## src/rtl/four_port_ram_arbiter_pkg.sv

```systemverilog
// Shared definitions for the four-port RAM arbiter: port count, FSM states
// and the round-robin pick helper.
package four_port_ram_arbiter_pkg;

    localparam int NUM_PORTS = 4;

    typedef enum logic [0:0] {
        ST_INIT = 1'b0,
        ST_RUN  = 1'b1
    } state_t;

    typedef struct packed {
        logic       valid;
        logic [1:0] grant;
    } rr_pick_t;

    // First eligible port searching ptr, ptr+1, ... (mod 4). Scanning from the
    // far end down lets the closest candidate overwrite earlier hits.
    function automatic rr_pick_t rr_pick(input logic [NUM_PORTS-1:0] eligible,
                                         input logic [1:0]           ptr);
        rr_pick_t   pick;
        logic [1:0] idx;
        pick = '0;
        for (int i = NUM_PORTS - 1; i >= 0; i--) begin
            idx = ptr + 2'(i);
            if (eligible[idx]) begin
                pick.valid = 1'b1;
                pick.grant = idx;
            end
        end
        return pick;
    endfunction

endpackage

```

## src/rtl/four_port_ram_arbiter_if.sv

```systemverilog
// Core-side bus of the four-port RAM arbiter: per-port request/command
// signals in, shared completion and return data out.
interface four_port_ram_arbiter_if
    import four_port_ram_arbiter_pkg::*;
#(
    parameter int ADDR_W = 8,
    parameter int DATA_W = 8
);
    logic [NUM_PORTS-1:0] req;
    logic [NUM_PORTS-1:0] we;
    logic [ADDR_W-1:0]    addr0;
    logic [ADDR_W-1:0]    addr1;
    logic [ADDR_W-1:0]    addr2;
    logic [ADDR_W-1:0]    addr3;
    logic [DATA_W-1:0]    wdata0;
    logic [DATA_W-1:0]    wdata1;
    logic [DATA_W-1:0]    wdata2;
    logic [DATA_W-1:0]    wdata3;
    logic [NUM_PORTS-1:0] ack;
    logic [DATA_W-1:0]    rdata;
    logic                 ready;

    modport master (
        output req, we, addr0, addr1, addr2, addr3,
        output wdata0, wdata1, wdata2, wdata3,
        input  ack, rdata, ready
    );

    modport slave (
        input  req, we, addr0, addr1, addr2, addr3,
        input  wdata0, wdata1, wdata2, wdata3,
        output ack, rdata, ready
    );
endinterface

```

## src/rtl/four_port_ram_arbiter_shared_ram_array.sv

```systemverilog
// Shared storage: one synchronous write port, one asynchronous read port.
// No reset; contents are established by the arbiter's init sweep.
module shared_ram_array #(
    parameter int ADDR_W = 8,
    parameter int DATA_W = 8
) (
    input  logic              clk,
    input  logic              we,
    input  logic [ADDR_W-1:0] waddr,
    input  logic [DATA_W-1:0] wdata,
    input  logic [ADDR_W-1:0] raddr,
    output logic [DATA_W-1:0] rdata
);
    logic [DATA_W-1:0] mem [2**ADDR_W];

    always_ff @(posedge clk) begin
        if (we) begin
            mem[waddr] <= wdata;
        end
    end

    assign rdata = mem[raddr];
endmodule

```

## src/rtl/four_port_ram_arbiter.sv

```systemverilog
// Round-robin arbiter giving four cores one-access-per-cycle use of a shared
// RAM, with an init sweep after reset and registered ack/rdata return.
module four_port_ram_arbiter
    import four_port_ram_arbiter_pkg::*;
#(
    parameter int ADDR_W        = 8,
    parameter int DATA_W        = 8,
    parameter int INIT_IDENTITY = 1
) (
    input  logic                     clk,
    input  logic                     reset,
    four_port_ram_arbiter_if.slave   bus
);
    state_t               state_reg, state_next;
    logic [ADDR_W-1:0]    cnt_reg, cnt_next;
    logic [1:0]           ptr_reg, ptr_next;
    logic [NUM_PORTS-1:0] ack_reg, ack_next;
    logic [DATA_W-1:0]    rdata_reg, rdata_next;
    logic                 ready_reg, ready_next;

    logic [ADDR_W-1:0]    port_addr  [NUM_PORTS];
    logic [DATA_W-1:0]    port_wdata [NUM_PORTS];
    logic [NUM_PORTS-1:0] grant_onehot;
    rr_pick_t             pick;

    logic                 mem_we;
    logic [ADDR_W-1:0]    mem_waddr;
    logic [DATA_W-1:0]    mem_wdata;
    logic [DATA_W-1:0]    mem_rdata;

    assign port_addr[0]  = bus.addr0;
    assign port_addr[1]  = bus.addr1;
    assign port_addr[2]  = bus.addr2;
    assign port_addr[3]  = bus.addr3;
    assign port_wdata[0] = bus.wdata0;
    assign port_wdata[1] = bus.wdata1;
    assign port_wdata[2] = bus.wdata2;
    assign port_wdata[3] = bus.wdata3;

    // The port acked this cycle is masked so its still-high req is not re-granted.
    assign pick = rr_pick(bus.req & ~ack_reg, ptr_reg);

    generate
        for (genvar gi = 0; gi < NUM_PORTS; gi++) begin : g_onehot
            assign grant_onehot[gi] = pick.valid && (pick.grant == 2'(gi));
        end
    endgenerate

    shared_ram_array #(
        .ADDR_W (ADDR_W),
        .DATA_W (DATA_W)
    ) u_ram (
        .clk   (clk),
        .we    (mem_we),
        .waddr (mem_waddr),
        .wdata (mem_wdata),
        .raddr (port_addr[pick.grant]),
        .rdata (mem_rdata)
    );

    always_ff @(posedge clk) begin
        if (reset) begin
            state_reg <= ST_INIT;
            cnt_reg   <= '0;
            ptr_reg   <= '0;
            ack_reg   <= '0;
            rdata_reg <= '0;
            ready_reg <= 1'b0;
        end else begin
            state_reg <= state_next;
            cnt_reg   <= cnt_next;
            ptr_reg   <= ptr_next;
            ack_reg   <= ack_next;
            rdata_reg <= rdata_next;
            ready_reg <= ready_next;
        end
    end

    always_comb begin
        state_next = state_reg;
        cnt_next   = cnt_reg;
        ptr_next   = ptr_reg;
        ack_next   = '0;
        rdata_next = rdata_reg;
        ready_next = ready_reg;
        mem_we     = 1'b0;
        mem_waddr  = cnt_reg;
        mem_wdata  = (INIT_IDENTITY != 0) ? DATA_W'(cnt_reg) : '0;

        case (state_reg)
            ST_INIT: begin
                mem_we   = 1'b1;
                cnt_next = cnt_reg + 1'b1;
                if (cnt_reg == {ADDR_W{1'b1}}) begin
                    state_next = ST_RUN;
                    ready_next = 1'b1;
                end
            end
            ST_RUN: begin
                if (pick.valid) begin
                    ack_next = grant_onehot;
                    ptr_next = pick.grant + 2'd1;
                    if (bus.we[pick.grant]) begin
                        mem_we     = 1'b1;
                        mem_waddr  = port_addr[pick.grant];
                        mem_wdata  = port_wdata[pick.grant];
                        rdata_next = port_wdata[pick.grant];
                    end else begin
                        rdata_next = mem_rdata;
                    end
                end
            end
            default: state_next = ST_INIT;
        endcase
    end

    assign bus.ack   = ack_reg;
    assign bus.rdata = rdata_reg;
    assign bus.ready = ready_reg;
endmodule

```

## src/flat_wrapper.sv

```systemverilog
// flat-port wrapper written by rule: the top's interface ports become plain ports
module four_port_ram_arbiter_flat import four_port_ram_arbiter_pkg::*;
#(
    parameter int ADDR_W        = 8,
    parameter int DATA_W        = 8,
    parameter int INIT_IDENTITY = 1
)
  (clk, reset, bus_req, bus_we, bus_addr0, bus_addr1, bus_addr2, bus_addr3, bus_wdata0, bus_wdata1, bus_wdata2, bus_wdata3, bus_ack, bus_rdata, bus_ready);
  four_port_ram_arbiter_if #(.ADDR_W(ADDR_W), .DATA_W(DATA_W)) bus_i ();
  input  logic clk;
  input  logic reset;
  input wire logic [$bits(bus_i.req)-1:0] bus_req;
  input wire logic [$bits(bus_i.we)-1:0] bus_we;
  input wire logic [$bits(bus_i.addr0)-1:0] bus_addr0;
  input wire logic [$bits(bus_i.addr1)-1:0] bus_addr1;
  input wire logic [$bits(bus_i.addr2)-1:0] bus_addr2;
  input wire logic [$bits(bus_i.addr3)-1:0] bus_addr3;
  input wire logic [$bits(bus_i.wdata0)-1:0] bus_wdata0;
  input wire logic [$bits(bus_i.wdata1)-1:0] bus_wdata1;
  input wire logic [$bits(bus_i.wdata2)-1:0] bus_wdata2;
  input wire logic [$bits(bus_i.wdata3)-1:0] bus_wdata3;
  output wire logic [$bits(bus_i.ack)-1:0] bus_ack;
  output wire logic [$bits(bus_i.rdata)-1:0] bus_rdata;
  output wire logic [$bits(bus_i.ready)-1:0] bus_ready;
  assign bus_i.req = bus_req;
  assign bus_i.we = bus_we;
  assign bus_i.addr0 = bus_addr0;
  assign bus_i.addr1 = bus_addr1;
  assign bus_i.addr2 = bus_addr2;
  assign bus_i.addr3 = bus_addr3;
  assign bus_i.wdata0 = bus_wdata0;
  assign bus_i.wdata1 = bus_wdata1;
  assign bus_i.wdata2 = bus_wdata2;
  assign bus_i.wdata3 = bus_wdata3;
  assign bus_ack = bus_i.ack;
  assign bus_rdata = bus_i.rdata;
  assign bus_ready = bus_i.ready;
  four_port_ram_arbiter #(.ADDR_W(ADDR_W), .DATA_W(DATA_W), .INIT_IDENTITY(INIT_IDENTITY)) u_core (.clk(clk), .reset(reset), .bus(bus_i));
endmodule
```

## config.mk

```make
export PLATFORM = asap7
export DESIGN_NAME = four_port_ram_arbiter_flat
export DESIGN_NICKNAME = d
export VERILOG_FILES = /design/src/rtl/four_port_ram_arbiter_pkg.sv /design/src/rtl/four_port_ram_arbiter_if.sv /design/src/rtl/four_port_ram_arbiter_shared_ram_array.sv /design/src/rtl/four_port_ram_arbiter.sv /design/src/flat_wrapper.sv
export SDC_FILE = /design/constraint.sdc
export NUM_CORES = 2
export LEC_CHECK = 0
export BUFFER_PORTS_ARGS = -buffer_cell BUFx2_ASAP7_75t_R
export CAP_MARGIN = 20
export CELL_PAD_IN_SITES_DETAIL_PLACEMENT = 1
export CELL_PAD_IN_SITES_GLOBAL_PLACEMENT = 1
export CORE_ASPECT_RATIO = 1.25
export CORE_MARGIN = 1
export CORE_UTILIZATION = 51
export CORNER = WC
export DETAILED_ROUTE_END_ITERATION = 10
export GPL_ROUTABILITY_DRIVEN = 0
export PLACE_DENSITY = 0.87
export RECOVER_POWER = 100
export SLEW_MARGIN = 10
export SYNTH_ARGS = -nofsm -noshare
export SYNTH_HDL_FRONTEND = slang
export SYNTH_SLANG_ARGS = --single-unit
```

## constraint.sdc

```tcl
# times in ps, capacitances in fF
create_clock -name clk -period 2150 [get_ports clk]
set_clock_uncertainty 20 [all_clocks]
set_input_delay 215 -clock clk [delete_from_list [all_inputs] [get_ports clk]]
set_output_delay 215 -clock clk [all_outputs]
set_load 10 [all_outputs]
```

## asap7_excerpts/config.mk

```make
# Excerpt of asap7/config.mk
# A value set with ?= is a default, which the design's own settings replace.
export DONT_USE_CELLS          = *x1p*_ASAP7* *xp*_ASAP7*
export DONT_USE_CELLS          += SDF* ICG*
export IO_PLACER_H             ?= M4
export IO_PLACER_V             ?= M5
export MIN_ROUTING_LAYER       ?= M2
export MIN_CLK_ROUTING_LAYER   ?= M4
export MAX_ROUTING_LAYER       ?= M7
```

## asap7_excerpts/tech.lef

```lef
# Excerpt of asap7/lef/asap7_tech_1x_201209.lef
LAYER M2
  TYPE ROUTING ;
  DIRECTION HORIZONTAL ;
  WIDTH 0.018 ;
  PITCH 0.045 0.036 ;
END M2
LAYER M3
  TYPE ROUTING ;
  DIRECTION VERTICAL ;
  PITCH 0.036 ;
  WIDTH 0.018 ;
END M3
LAYER M4
  TYPE ROUTING ;
  DIRECTION HORIZONTAL ;
  PITCH 0.048 ;
  WIDTH 0.024 ;
END M4
LAYER M5
  TYPE ROUTING ;
  DIRECTION VERTICAL ;
  PITCH 0.048 ;
  WIDTH 0.024 ;
END M5
LAYER M6
  TYPE ROUTING ;
  DIRECTION HORIZONTAL ;
  PITCH 0.064 ;
  WIDTH 0.032 ;
END M6
LAYER M7
  TYPE ROUTING ;
  DIRECTION VERTICAL ;
  PITCH 0.064 ;
  WIDTH 0.032 ;
  TYPE ROUTING ;
  DIRECTION VERTICAL ;
END M7
# Excerpt of asap7/lef/asap7sc7p5t_28_R_1x_220121a.lef
SITE asap7sc7p5t
  CLASS CORE ;
  SIZE 0.054 BY 0.270 ;
END asap7sc7p5t
```

## asap7_excerpts/setRC.tcl

```tcl
# Excerpt of asap7/setRC.tcl
# Resistance in kohm and capacitance in fF, per um of wire. Final timing uses extracted values instead.
set_layer_rc -layer M2 -resistance 4.62311E-02 -capacitance 1.84542E-01
set_layer_rc -layer M3 -resistance 3.63251E-02 -capacitance 1.53955E-01
set_layer_rc -layer M4 -resistance 2.03083E-02 -capacitance 1.89434E-01
set_layer_rc -layer M5 -resistance 1.93005E-02 -capacitance 1.71593E-01
set_layer_rc -layer M6 -resistance 1.18619E-02 -capacitance 1.76146E-01
set_layer_rc -layer M7 -resistance 1.25311E-02 -capacitance 1.47030E-01
set_wire_rc -signal -resistance 3.23151E-02 -capacitance 1.73323E-01
set_wire_rc -clock -resistance 5.13971E-02 -capacitance 1.44549E-01
```

## asap7_excerpts/cells.lib

```liberty
/* An excerpt, not the whole library; the values are those that the flow read. It holds, for a
   selection of cell families, the type with the most instances after synthesis. Some cells of the
   worst setup path after layout are included. Some of that path's arcs have their delay table, in
   full. Units and nominal conditions, the same in each file, are given once. Other cells,
   attributes and tables are omitted. */
/* asap7/lib/NLDM/asap7sc7p5t_INVBUF_RVT_SS_nldm_220122.lib.gz */
library (asap7sc7p5t_INVBUF_RVT_SS_nldm_211120) {
  delay_model : table_lookup;
  capacitive_load_unit (1,ff);
  leakage_power_unit : "1pW";
  time_unit : "1ps";
  voltage_unit : "1V";
  nom_temperature : 100;
  nom_voltage : 0.63;
  operating_conditions (PVT_0P63V_100C) {
    process : 1;
    temperature : 100;
    voltage : 0.63;
  }
  lu_table_template (delay_template_7x7_x1) {
    variable_1 : input_net_transition;
    variable_2 : total_output_net_capacitance;
  }
  cell (BUFx2_ASAP7_75t_R) {
    area : 0.0729;
    pin (Y) {
      direction : output;
      function : "A";
      timing () {
        related_pin : "A";
        timing_sense : positive_unate;
        timing_type : combinational;
        cell_rise (delay_template_7x7_x1) {
          index_1 ("5, 10, 20, 40, 80, 160, 320");
          index_2 ("1.44, 2.88, 5.76, 11.52, 23.04, 46.08, 92.16");
          values ( \
            "24.4071, 29.7048, 39.3654, 58.0474, 95.0163, 168.819, 316.285", \
            "26.3042, 31.6256, 41.1868, 59.9505, 96.839, 170.67, 318.201", \
            "29.897, 35.1704, 44.8399, 63.53, 100.531, 174.337, 321.807", \
            "36.702, 41.9959, 51.6744, 70.2806, 107.291, 181.112, 328.579", \
            "46.8935, 52.3365, 62.1418, 80.8792, 117.768, 191.583, 339.081", \
            "60.9308, 66.7068, 76.5867, 95.437, 132.318, 205.994, 353.48", \
            "79.8397, 86.3696, 96.8407, 115.442, 152.355, 226.391, 373.977" \
          );
        }
      }
    }
    pin (A) {
      direction : input;
      capacitance : 0.5065;
      rise_capacitance : 0.5065;
      fall_capacitance : 0.506375;
    }
  }
}
/* asap7/lib/NLDM/asap7sc7p5t_OA_RVT_SS_nldm_211120.lib.gz */
library (asap7sc7p5t_OA_RVT_SS_nldm_211120) {
  cell (OA21x2_ASAP7_75t_R) {
    area : 0.10206;
    leakage_power () {
      value : 2495.68;
    }
    pin (Y) {
      direction : output;
      function : "(A1 * B) + (A2 * B)";
    }
    pin (A1) {
      direction : input;
      capacitance : 0.513005;
      rise_capacitance : 0.508331;
      fall_capacitance : 0.513005;
    }
    pin (A2) {
      direction : input;
      capacitance : 0.542924;
      rise_capacitance : 0.542924;
      fall_capacitance : 0.542145;
    }
    pin (B) {
      direction : input;
      capacitance : 0.531608;
      rise_capacitance : 0.531608;
      fall_capacitance : 0.525547;
    }
  }
}
/* asap7/lib/NLDM/asap7sc7p5t_SEQ_RVT_SS_nldm_220123.lib */
library (asap7sc7p5t_SEQ_RVT_SS_nldm_220123) {
  cell (DFFHQNx1_ASAP7_75t_R) {
    area : 0.2916;
    leakage_power () {
      value : 3148.24;
    }
    pin (QN) {
      direction : output;
      function : "IQN";
    }
    pin (CLK) {
      direction : input;
      capacitance : 0.446638;
      rise_capacitance : 0.446567;
      fall_capacitance : 0.446638;
    }
    pin (D) {
      direction : input;
      capacitance : 0.524726;
      rise_capacitance : 0.524726;
      fall_capacitance : 0.518657;
    }
    ff (IQN,IQNN) {
      clocked_on : "CLK";
      next_state : "!D";
    }
  }
}
/* asap7/lib/NLDM/asap7sc7p5t_SIMPLE_RVT_SS_nldm_211120.lib.gz */
library (asap7sc7p5t_SIMPLE_RVT_SS_nldm_211120) {
  lu_table_template (delay_template_7x7_x1) {
    variable_1 : input_net_transition;
    variable_2 : total_output_net_capacitance;
  }
  cell (AND2x2_ASAP7_75t_R) {
    area : 0.08748;
    pin (Y) {
      direction : output;
      function : "(A * B)";
      timing () {
        related_pin : "A";
        timing_sense : positive_unate;
        timing_type : combinational;
        cell_fall (delay_template_7x7_x1) {
          index_1 ("5, 10, 20, 40, 80, 160, 320");
          index_2 ("1.44, 2.88, 5.76, 11.52, 23.04, 46.08, 92.16");
          values ( \
            "29.7527, 34.4868, 42.5076, 57.0719, 85.2622, 141.189, 252.828", \
            "31.3607, 36.1011, 44.1189, 58.6922, 86.8876, 142.822, 254.451", \
            "34.9035, 39.6551, 47.6741, 62.2518, 90.4581, 146.419, 258.05", \
            "42.3114, 47.0452, 55.0957, 69.66, 97.8873, 153.835, 265.47", \
            "54.4402, 59.4088, 67.629, 82.23, 110.448, 166.352, 277.993", \
            "70.7507, 76.2048, 84.874, 99.809, 128.063, 183.918, 295.538", \
            "92.7815, 98.9218, 108.398, 123.932, 152.463, 208.434, 320.044" \
          );
        }
      }
    }
    pin (A) {
      direction : input;
      capacitance : 0.447496;
      rise_capacitance : 0.447496;
      fall_capacitance : 0.437154;
    }
    pin (B) {
      direction : input;
      capacitance : 0.490388;
      rise_capacitance : 0.489888;
      fall_capacitance : 0.490388;
    }
  }
  cell (AND3x1_ASAP7_75t_R) {
    area : 0.08748;
    leakage_power () {
      value : 1507.8;
    }
    pin (Y) {
      direction : output;
      function : "(A * B * C)";
    }
    pin (A) {
      direction : input;
      capacitance : 0.548668;
      rise_capacitance : 0.547046;
      fall_capacitance : 0.548668;
    }
    pin (B) {
      direction : input;
      capacitance : 0.511133;
      rise_capacitance : 0.511133;
      fall_capacitance : 0.501984;
    }
    pin (C) {
      direction : input;
      capacitance : 0.510343;
      rise_capacitance : 0.510343;
      fall_capacitance : 0.499426;
    }
  }
  cell (NAND2x1_ASAP7_75t_R) {
    area : 0.08748;
    leakage_power () {
      value : 1019.9;
    }
    pin (Y) {
      direction : output;
      function : "(!A) + (!B)";
    }
    pin (A) {
      direction : input;
      capacitance : 0.924899;
      rise_capacitance : 0.924899;
      fall_capacitance : 0.89242;
    }
    pin (B) {
      direction : input;
      capacitance : 0.924444;
      rise_capacitance : 0.924352;
      fall_capacitance : 0.924444;
    }
  }
}
```

### Use of the excerpt's cells after synthesis

Cells by type
* DFFHQNx1: count 2072, area 604.195 um2
* OA21x2: count 2066, area 210.856 um2
* NAND2x1: count 1284, area 112.324 um2
* AND3x1: count 1080, area 94.478 um2
* BUFx2: count 997, area 72.681 um2
* AND2x2: count 38, area 3.324 um2
* types not in the excerpt (32): count 3343, area 348.929 um2
* total: count 10880, area 1446.788 um2

### Worst setup path after layout, arc by arc

Loads are pin plus wire capacitance. Wire resistance can move a delay away from a plain table lookup.

* path kind: register to register
* launch clock arrival: 154.0 ps

Arcs
* DFFHQNx1: arc CLK to QN, transitions rise to fall, input wire delay 0.0 ps, slew at the input 22.5 ps, fanout 3, output load 2.29 fF, cell delay 91.2 ps, output arrival 245.2 ps
* AND2x2: arc A to Y, transitions fall to fall, input wire delay 0.1 ps, slew at the input 49.8 ps, fanout 3, output load 1.99 fF, cell delay 47.1 ps, output arrival 292.4 ps
* OR5x1: arc E to Y, transitions fall to fall, input wire delay 0.1 ps, slew at the input 19.0 ps, fanout 4, output load 3.25 fF, cell delay 93.9 ps, output arrival 386.5 ps
* NAND3x1: arc A to Y, transitions fall to rise, input wire delay 0.5 ps, slew at the input 54.2 ps, fanout 7, output load 9.13 fF, cell delay 84.7 ps, output arrival 471.6 ps
* BUFx2: arc A to Y, transitions rise to rise, input wire delay 1.2 ps, slew at the input 157.1 ps, fanout 37, output load 27.70 fF, cell delay 143.3 ps, output arrival 616.1 ps
* OR3x1: arc A to Y, transitions rise to rise, input wire delay 1.8 ps, slew at the input 215.9 ps, fanout 2, output load 1.85 fF, cell delay 59.0 ps, output arrival 676.9 ps
* OA21x2: arc B to Y, transitions rise to rise, input wire delay 0.1 ps, slew at the input 35.2 ps, fanout 15, output load 14.64 fF, cell delay 77.9 ps, output arrival 755.0 ps
* BUFx2: arc A to Y, transitions rise to rise, input wire delay 11.7 ps, slew at the input 127.0 ps, fanout 52, output load 50.10 fF, cell delay 190.7 ps, output arrival 957.3 ps
* NOR2x1: arc B to Y, transitions rise to fall, input wire delay 27.2 ps, slew at the input 406.5 ps, fanout 2, output load 1.62 fF, cell delay 80.5 ps, output arrival 1065.1 ps
* AOI21x1: arc A2 to Y, transitions fall to rise, input wire delay 0.1 ps, slew at the input 89.9 ps, fanout 4, output load 2.69 fF, cell delay 46.2 ps, output arrival 1111.4 ps
* OR3x1: arc C to Y, transitions rise to rise, input wire delay 0.1 ps, slew at the input 72.1 ps, fanout 1, output load 0.68 fF, cell delay 38.4 ps, output arrival 1149.9 ps
* BUFx2: arc A to Y, transitions rise to rise, input wire delay 0.1 ps, slew at the input 17.2 ps, fanout 64, output load 50.92 fF, cell delay 162.5 ps, output arrival 1312.5 ps
* BUFx2: arc A to Y, transitions rise to rise, input wire delay 49.6 ps, slew at the input 432.1 ps, fanout 57, output load 43.10 fF, cell delay 223.1 ps, output arrival 1585.1 ps
* NOR2x1: arc B to Y, transitions rise to fall, input wire delay 19.1 ps, slew at the input 341.7 ps, fanout 8, output load 10.32 fF, cell delay 164.6 ps, output arrival 1768.9 ps
* AOI21x1: arc A2 to Y, transitions fall to rise, input wire delay 1.3 ps, slew at the input 197.4 ps, fanout 1, output load 0.75 fF, cell delay 38.1 ps, output arrival 1808.3 ps

* arrival: 1808.3 ps
* required time: 2241.8 ps
* path slack: 433.4 ps

==> summary.md <==
| Metric | Value |
|---|---|
| Area of the die | 3060 sq um |
| N_diodes | 0 |
| Max reg flops | slightly above 2000 |
| Peak supply drop | between 1000 and 1500 uV |
| Status | complete, but fails checks |
| Most instantiated cells after synthesis | DFFHQNx1, OA21x2, NAND2x1 |
| Final TNS setup | 0 ps |
| Fraction of registers with async set/reset | 0% |
| Clk slew on worst S/H paths | between 20 and 25 ps |
| CTS root buf | BUFx16f |
| Average cell area after synthesis | about 0.13 sq um |
| GR Util M2 | between 30% and 40% |
| Die Span X | 49.6 um |
| Sequential share of the synthesized area | 41.8% |
| Worst-margin pin slew | 555 ps |
| GR M4 Demand/Resource | approximately 3.4% |
| Final setup violating endpoints | 0 |
| Leakage power | 21000 nW |
| Failing checks | slew limit |
| Final slew viol count | 1322 |
| Vias per cell | ~9.7 |
| Fin. Hold Viols | 0 |
| Dominant cell by count in the synthesized netlist | DFFHQNx1 |
| Gate Count Post-Synth | between 10000 and 15000 |
| Clock latency at the later pin of the worst-skew pair | between 150 and 200 ps |
| HP Class | flop to flop |
| CP max-delay cell | BUFx2 |
| Ys flop type | DFFHQNx1 |
| Buffers on Ports | 86 |
| Largest net degree at the start of global routing | 110 |
| Max stage delay on crit path | approximately 220 ps |
| Worst relative slew slack | -73.4% |
| Yosys warns | 1 |
| Cell area after synthesis | ~1400 sq um |
| Simple-gate area share of the yosys netlist | 17.5% |
| H-tree depth | 3 |
| Share of cells above drive strength 1 | 28.2% |
| Final min period | ~1700 ps |
| Flop2flop setup slack | around 430 ps |
| Starting DRT DRC Count | just under 3000 |
| Leading area contributor after synthesis | DFFHQNx1 |
| Largest family of logic cells by synthesized area | compound AO/OA/AOI/OAI gates |
| CP Class | flop to flop |
| Fillers | approximately 17000 |
| Maximum clock frequency | approximately 0.58 GHz |
| Power, Total | between 0.0015 and 0.002 W |
| Routed wire length | 39200 um |
| Cells after DPL | approximately 10000 |
| DRC viols | 0 |
| Wire length of the first global-routing pass | 56800 um |
| Via Count | slightly above 100k |
| Cell row count | 220 |
| HPWL after detailed placement | between 20000 and 25000 um |
| Compound-Gate Fraction of Synth Area | between 30% and 40% |
| All-Layer GR Usage | about 15% |
| Distinct cells, synth | 38 |
| Crit path DAT | between 1500 and 2000 ps |
| DRT antenna net count | 0 |
| Hold Buf Count CTS | 0 |
| Cts repair resizes | 0 |
| CP required | between 2000 and 2500 ps |
| Fin crit share | 79.8% |
| GRT busiest layer | M3 |
| Die H | between 60 and 70 um |
| Total CTS buffers | 111 |
| Vias in the first global route | approximately 93000 |
| Synth area leaders | DFFHQNx1, OA21x2, NAND2x1 |
| XOR/XNOR Fraction of Synth Area | less than 1% |
| Cell mode on critical path | BUFx2 |
| RSZ-0062 raised after global routing | false |
| Synthesized flop and latch total | 2072 |
| Global route overflow | 0 |
| Max-Cap Viols | 0 |
| Wire per inst | approximately 3.7 um |
| Largest buffer count on any clock path | 3 |
| Post-synthesis adder-cell area fraction | 0% |
| Critical Path Sink Type | flop |
| Syn_nets | 10954 |
| Final net count | between 10000 and 15000 |
| Layout area overhead | 0.541% |
| CTS tree | built |
| IO Count | a little under 90 |
| Worst-path cell chain | AND2x2 > OR5x1 > NAND3x1 > BUFx2 > OR3x1 > OA21x2 > BUFx2 > NOR2x1 > AOI21x1 > OR3x1 > BUFx2 > BUFx2 > NOR2x1 > AOI21x1 |
| Core ar. | ~2800 sq um |
| Share of the synthesized area in the top cell type | between 40% and 50% |
| Post-route insts no fill | approximately 11000 |
| CP Max Fanout | 64 |
| Final Core Density | between 50% and 60% |
| GR Util M3 | around a third |
| Setup crit start kind | flop |
| Clock sink count | between 2000 and 2500 |
| Post-CTS Setup Bufs | 0 |
| First-pass DRT Iterations | 6 |
| Initial Util | about half |
| PwrDens | approximately 1400 nW/um^2 |
worst max-delay path, delay by kind of cell, from the launching register on:
| kind | cells | cell delay (ps) |
|---|---|---|
| buffers and inverters | 4 | 720 |
| and+or+nand+nor | 7 | 568 |
| AOI/OAI and AO/OA | 3 | 162 |
| DFF | 1 | 91 |
worst paths after layout:
check / start / to / depth (start not counted)
min reg2reg: u_core.u_ram.mem[61][0] / u_core.u_ram.mem[61][0] / 2
max: u_core.bus.ack[3] / u_core.u_ram.mem[192][0] / 14
max reg2reg: u_core.bus.ack[3] / u_core.u_ram.mem[192][0] / 14
min: u_core.u_ram.mem[61][0] / u_core.u_ram.mem[61][0] / 2
kinds of logic (layout without fill, tap and decap cells):
| group | Yosys count | count (layout) |
|---|---|---|
| compound gates | 4599 | 4599 |
| xor+xnor | 4 | 4 |
| buf+inv | 1322 | 515 |
| flops | 2072 | 2072 |
| simple gates | 2883 | 2883 |
metrics by stage:
step | setup WS, ps | instance area [sq um] | hold WS (ps)
floorplan | 1197 | 1450 | 73.3
global placement | 647 | 1390 | 74.7
detailed placement | 655 | 1390 | 75.3
CTS | 768 | 1450 | 75.8
global route | 413 | 1450 | 77.7
finish | 433 | 1450 | 75.7
per-layer routing:
layer	wire, um	up-vias
M1	-	36415
M4	4720	708
M6	8	6
M7	66	-
M3	20400	6972
M2	12600	58537
M5	1460	16
report_power, final:
group	total (W)	internal, W	switching [W]
combinational	0.000202	0.0000654	0.000124
sequential	0.000947	0.000929	0.0000110
clock	0.000820	0.000493	0.000326
layout by cell type, fill, tap and decap left out, types with 7 or more instances in the layout:
| cell | synthesis | layout |
|---|---|---|
| INVx3 | 0 | 14 |
| BUFx16f | 0 | 7 |
| AO22x1 | 300 | 300 |
| BUFx24 | 0 | 122 |
| BUFx5 | 0 | 52 |
| OA211x2 | 51 | 51 |
| BUFx6f | 0 | 20 |
| OR2x2 | 163 | 163 |
| AO21x1 | 1076 | 1069 |
| INVx5 | 0 | 8 |
| AND4x1 | 8 | 8 |
| AND3x1 | 1080 | 1080 |
| BUFx4f | 6 | 25 |
| OR3x1 | 173 | 173 |
| AND2x2 | 38 | 38 |
| AO221x1 | 210 | 210 |
| NAND2x1 | 1284 | 1285 |
| NOR2x1 | 113 | 113 |
| OAI21x1 | 14 | 14 |
| BUFx2 | 997 | 178 |
| AOI21x1 | 812 | 812 |
| OA21x2 | 2066 | 2066 |
| INVx1 | 44 | 44 |
| OR4x1 | 12 | 12 |
| AO21x2 | 0 | 7 |
| AOI211x1 | 16 | 16 |
| DFFHQNx1 | 2072 | 2072 |
| AO33x2 | 19 | 19 |
| NAND3x1 | 7 | 8 |
| BUFx10 | 0 | 14 |
| BUFx3 | 274 | 20 |
layout make-up:
type / instances / area, sq um / area share, %
clock inverters: 32 / 4.11 / 0.283
inverters: 45 / 1.98 / 0.136
repair buffers: 263 / 25.5 / 1.75
multi-input cells: 7486 / 743 / 51.1
flip-flops and latches: 2072 / 604 / 41.5
well taps: 551 / 16.1 / 1.10
clock buffers: 175 / 59.6 / 4.10
No activity file was read; power rests on OpenSTA's default activity.
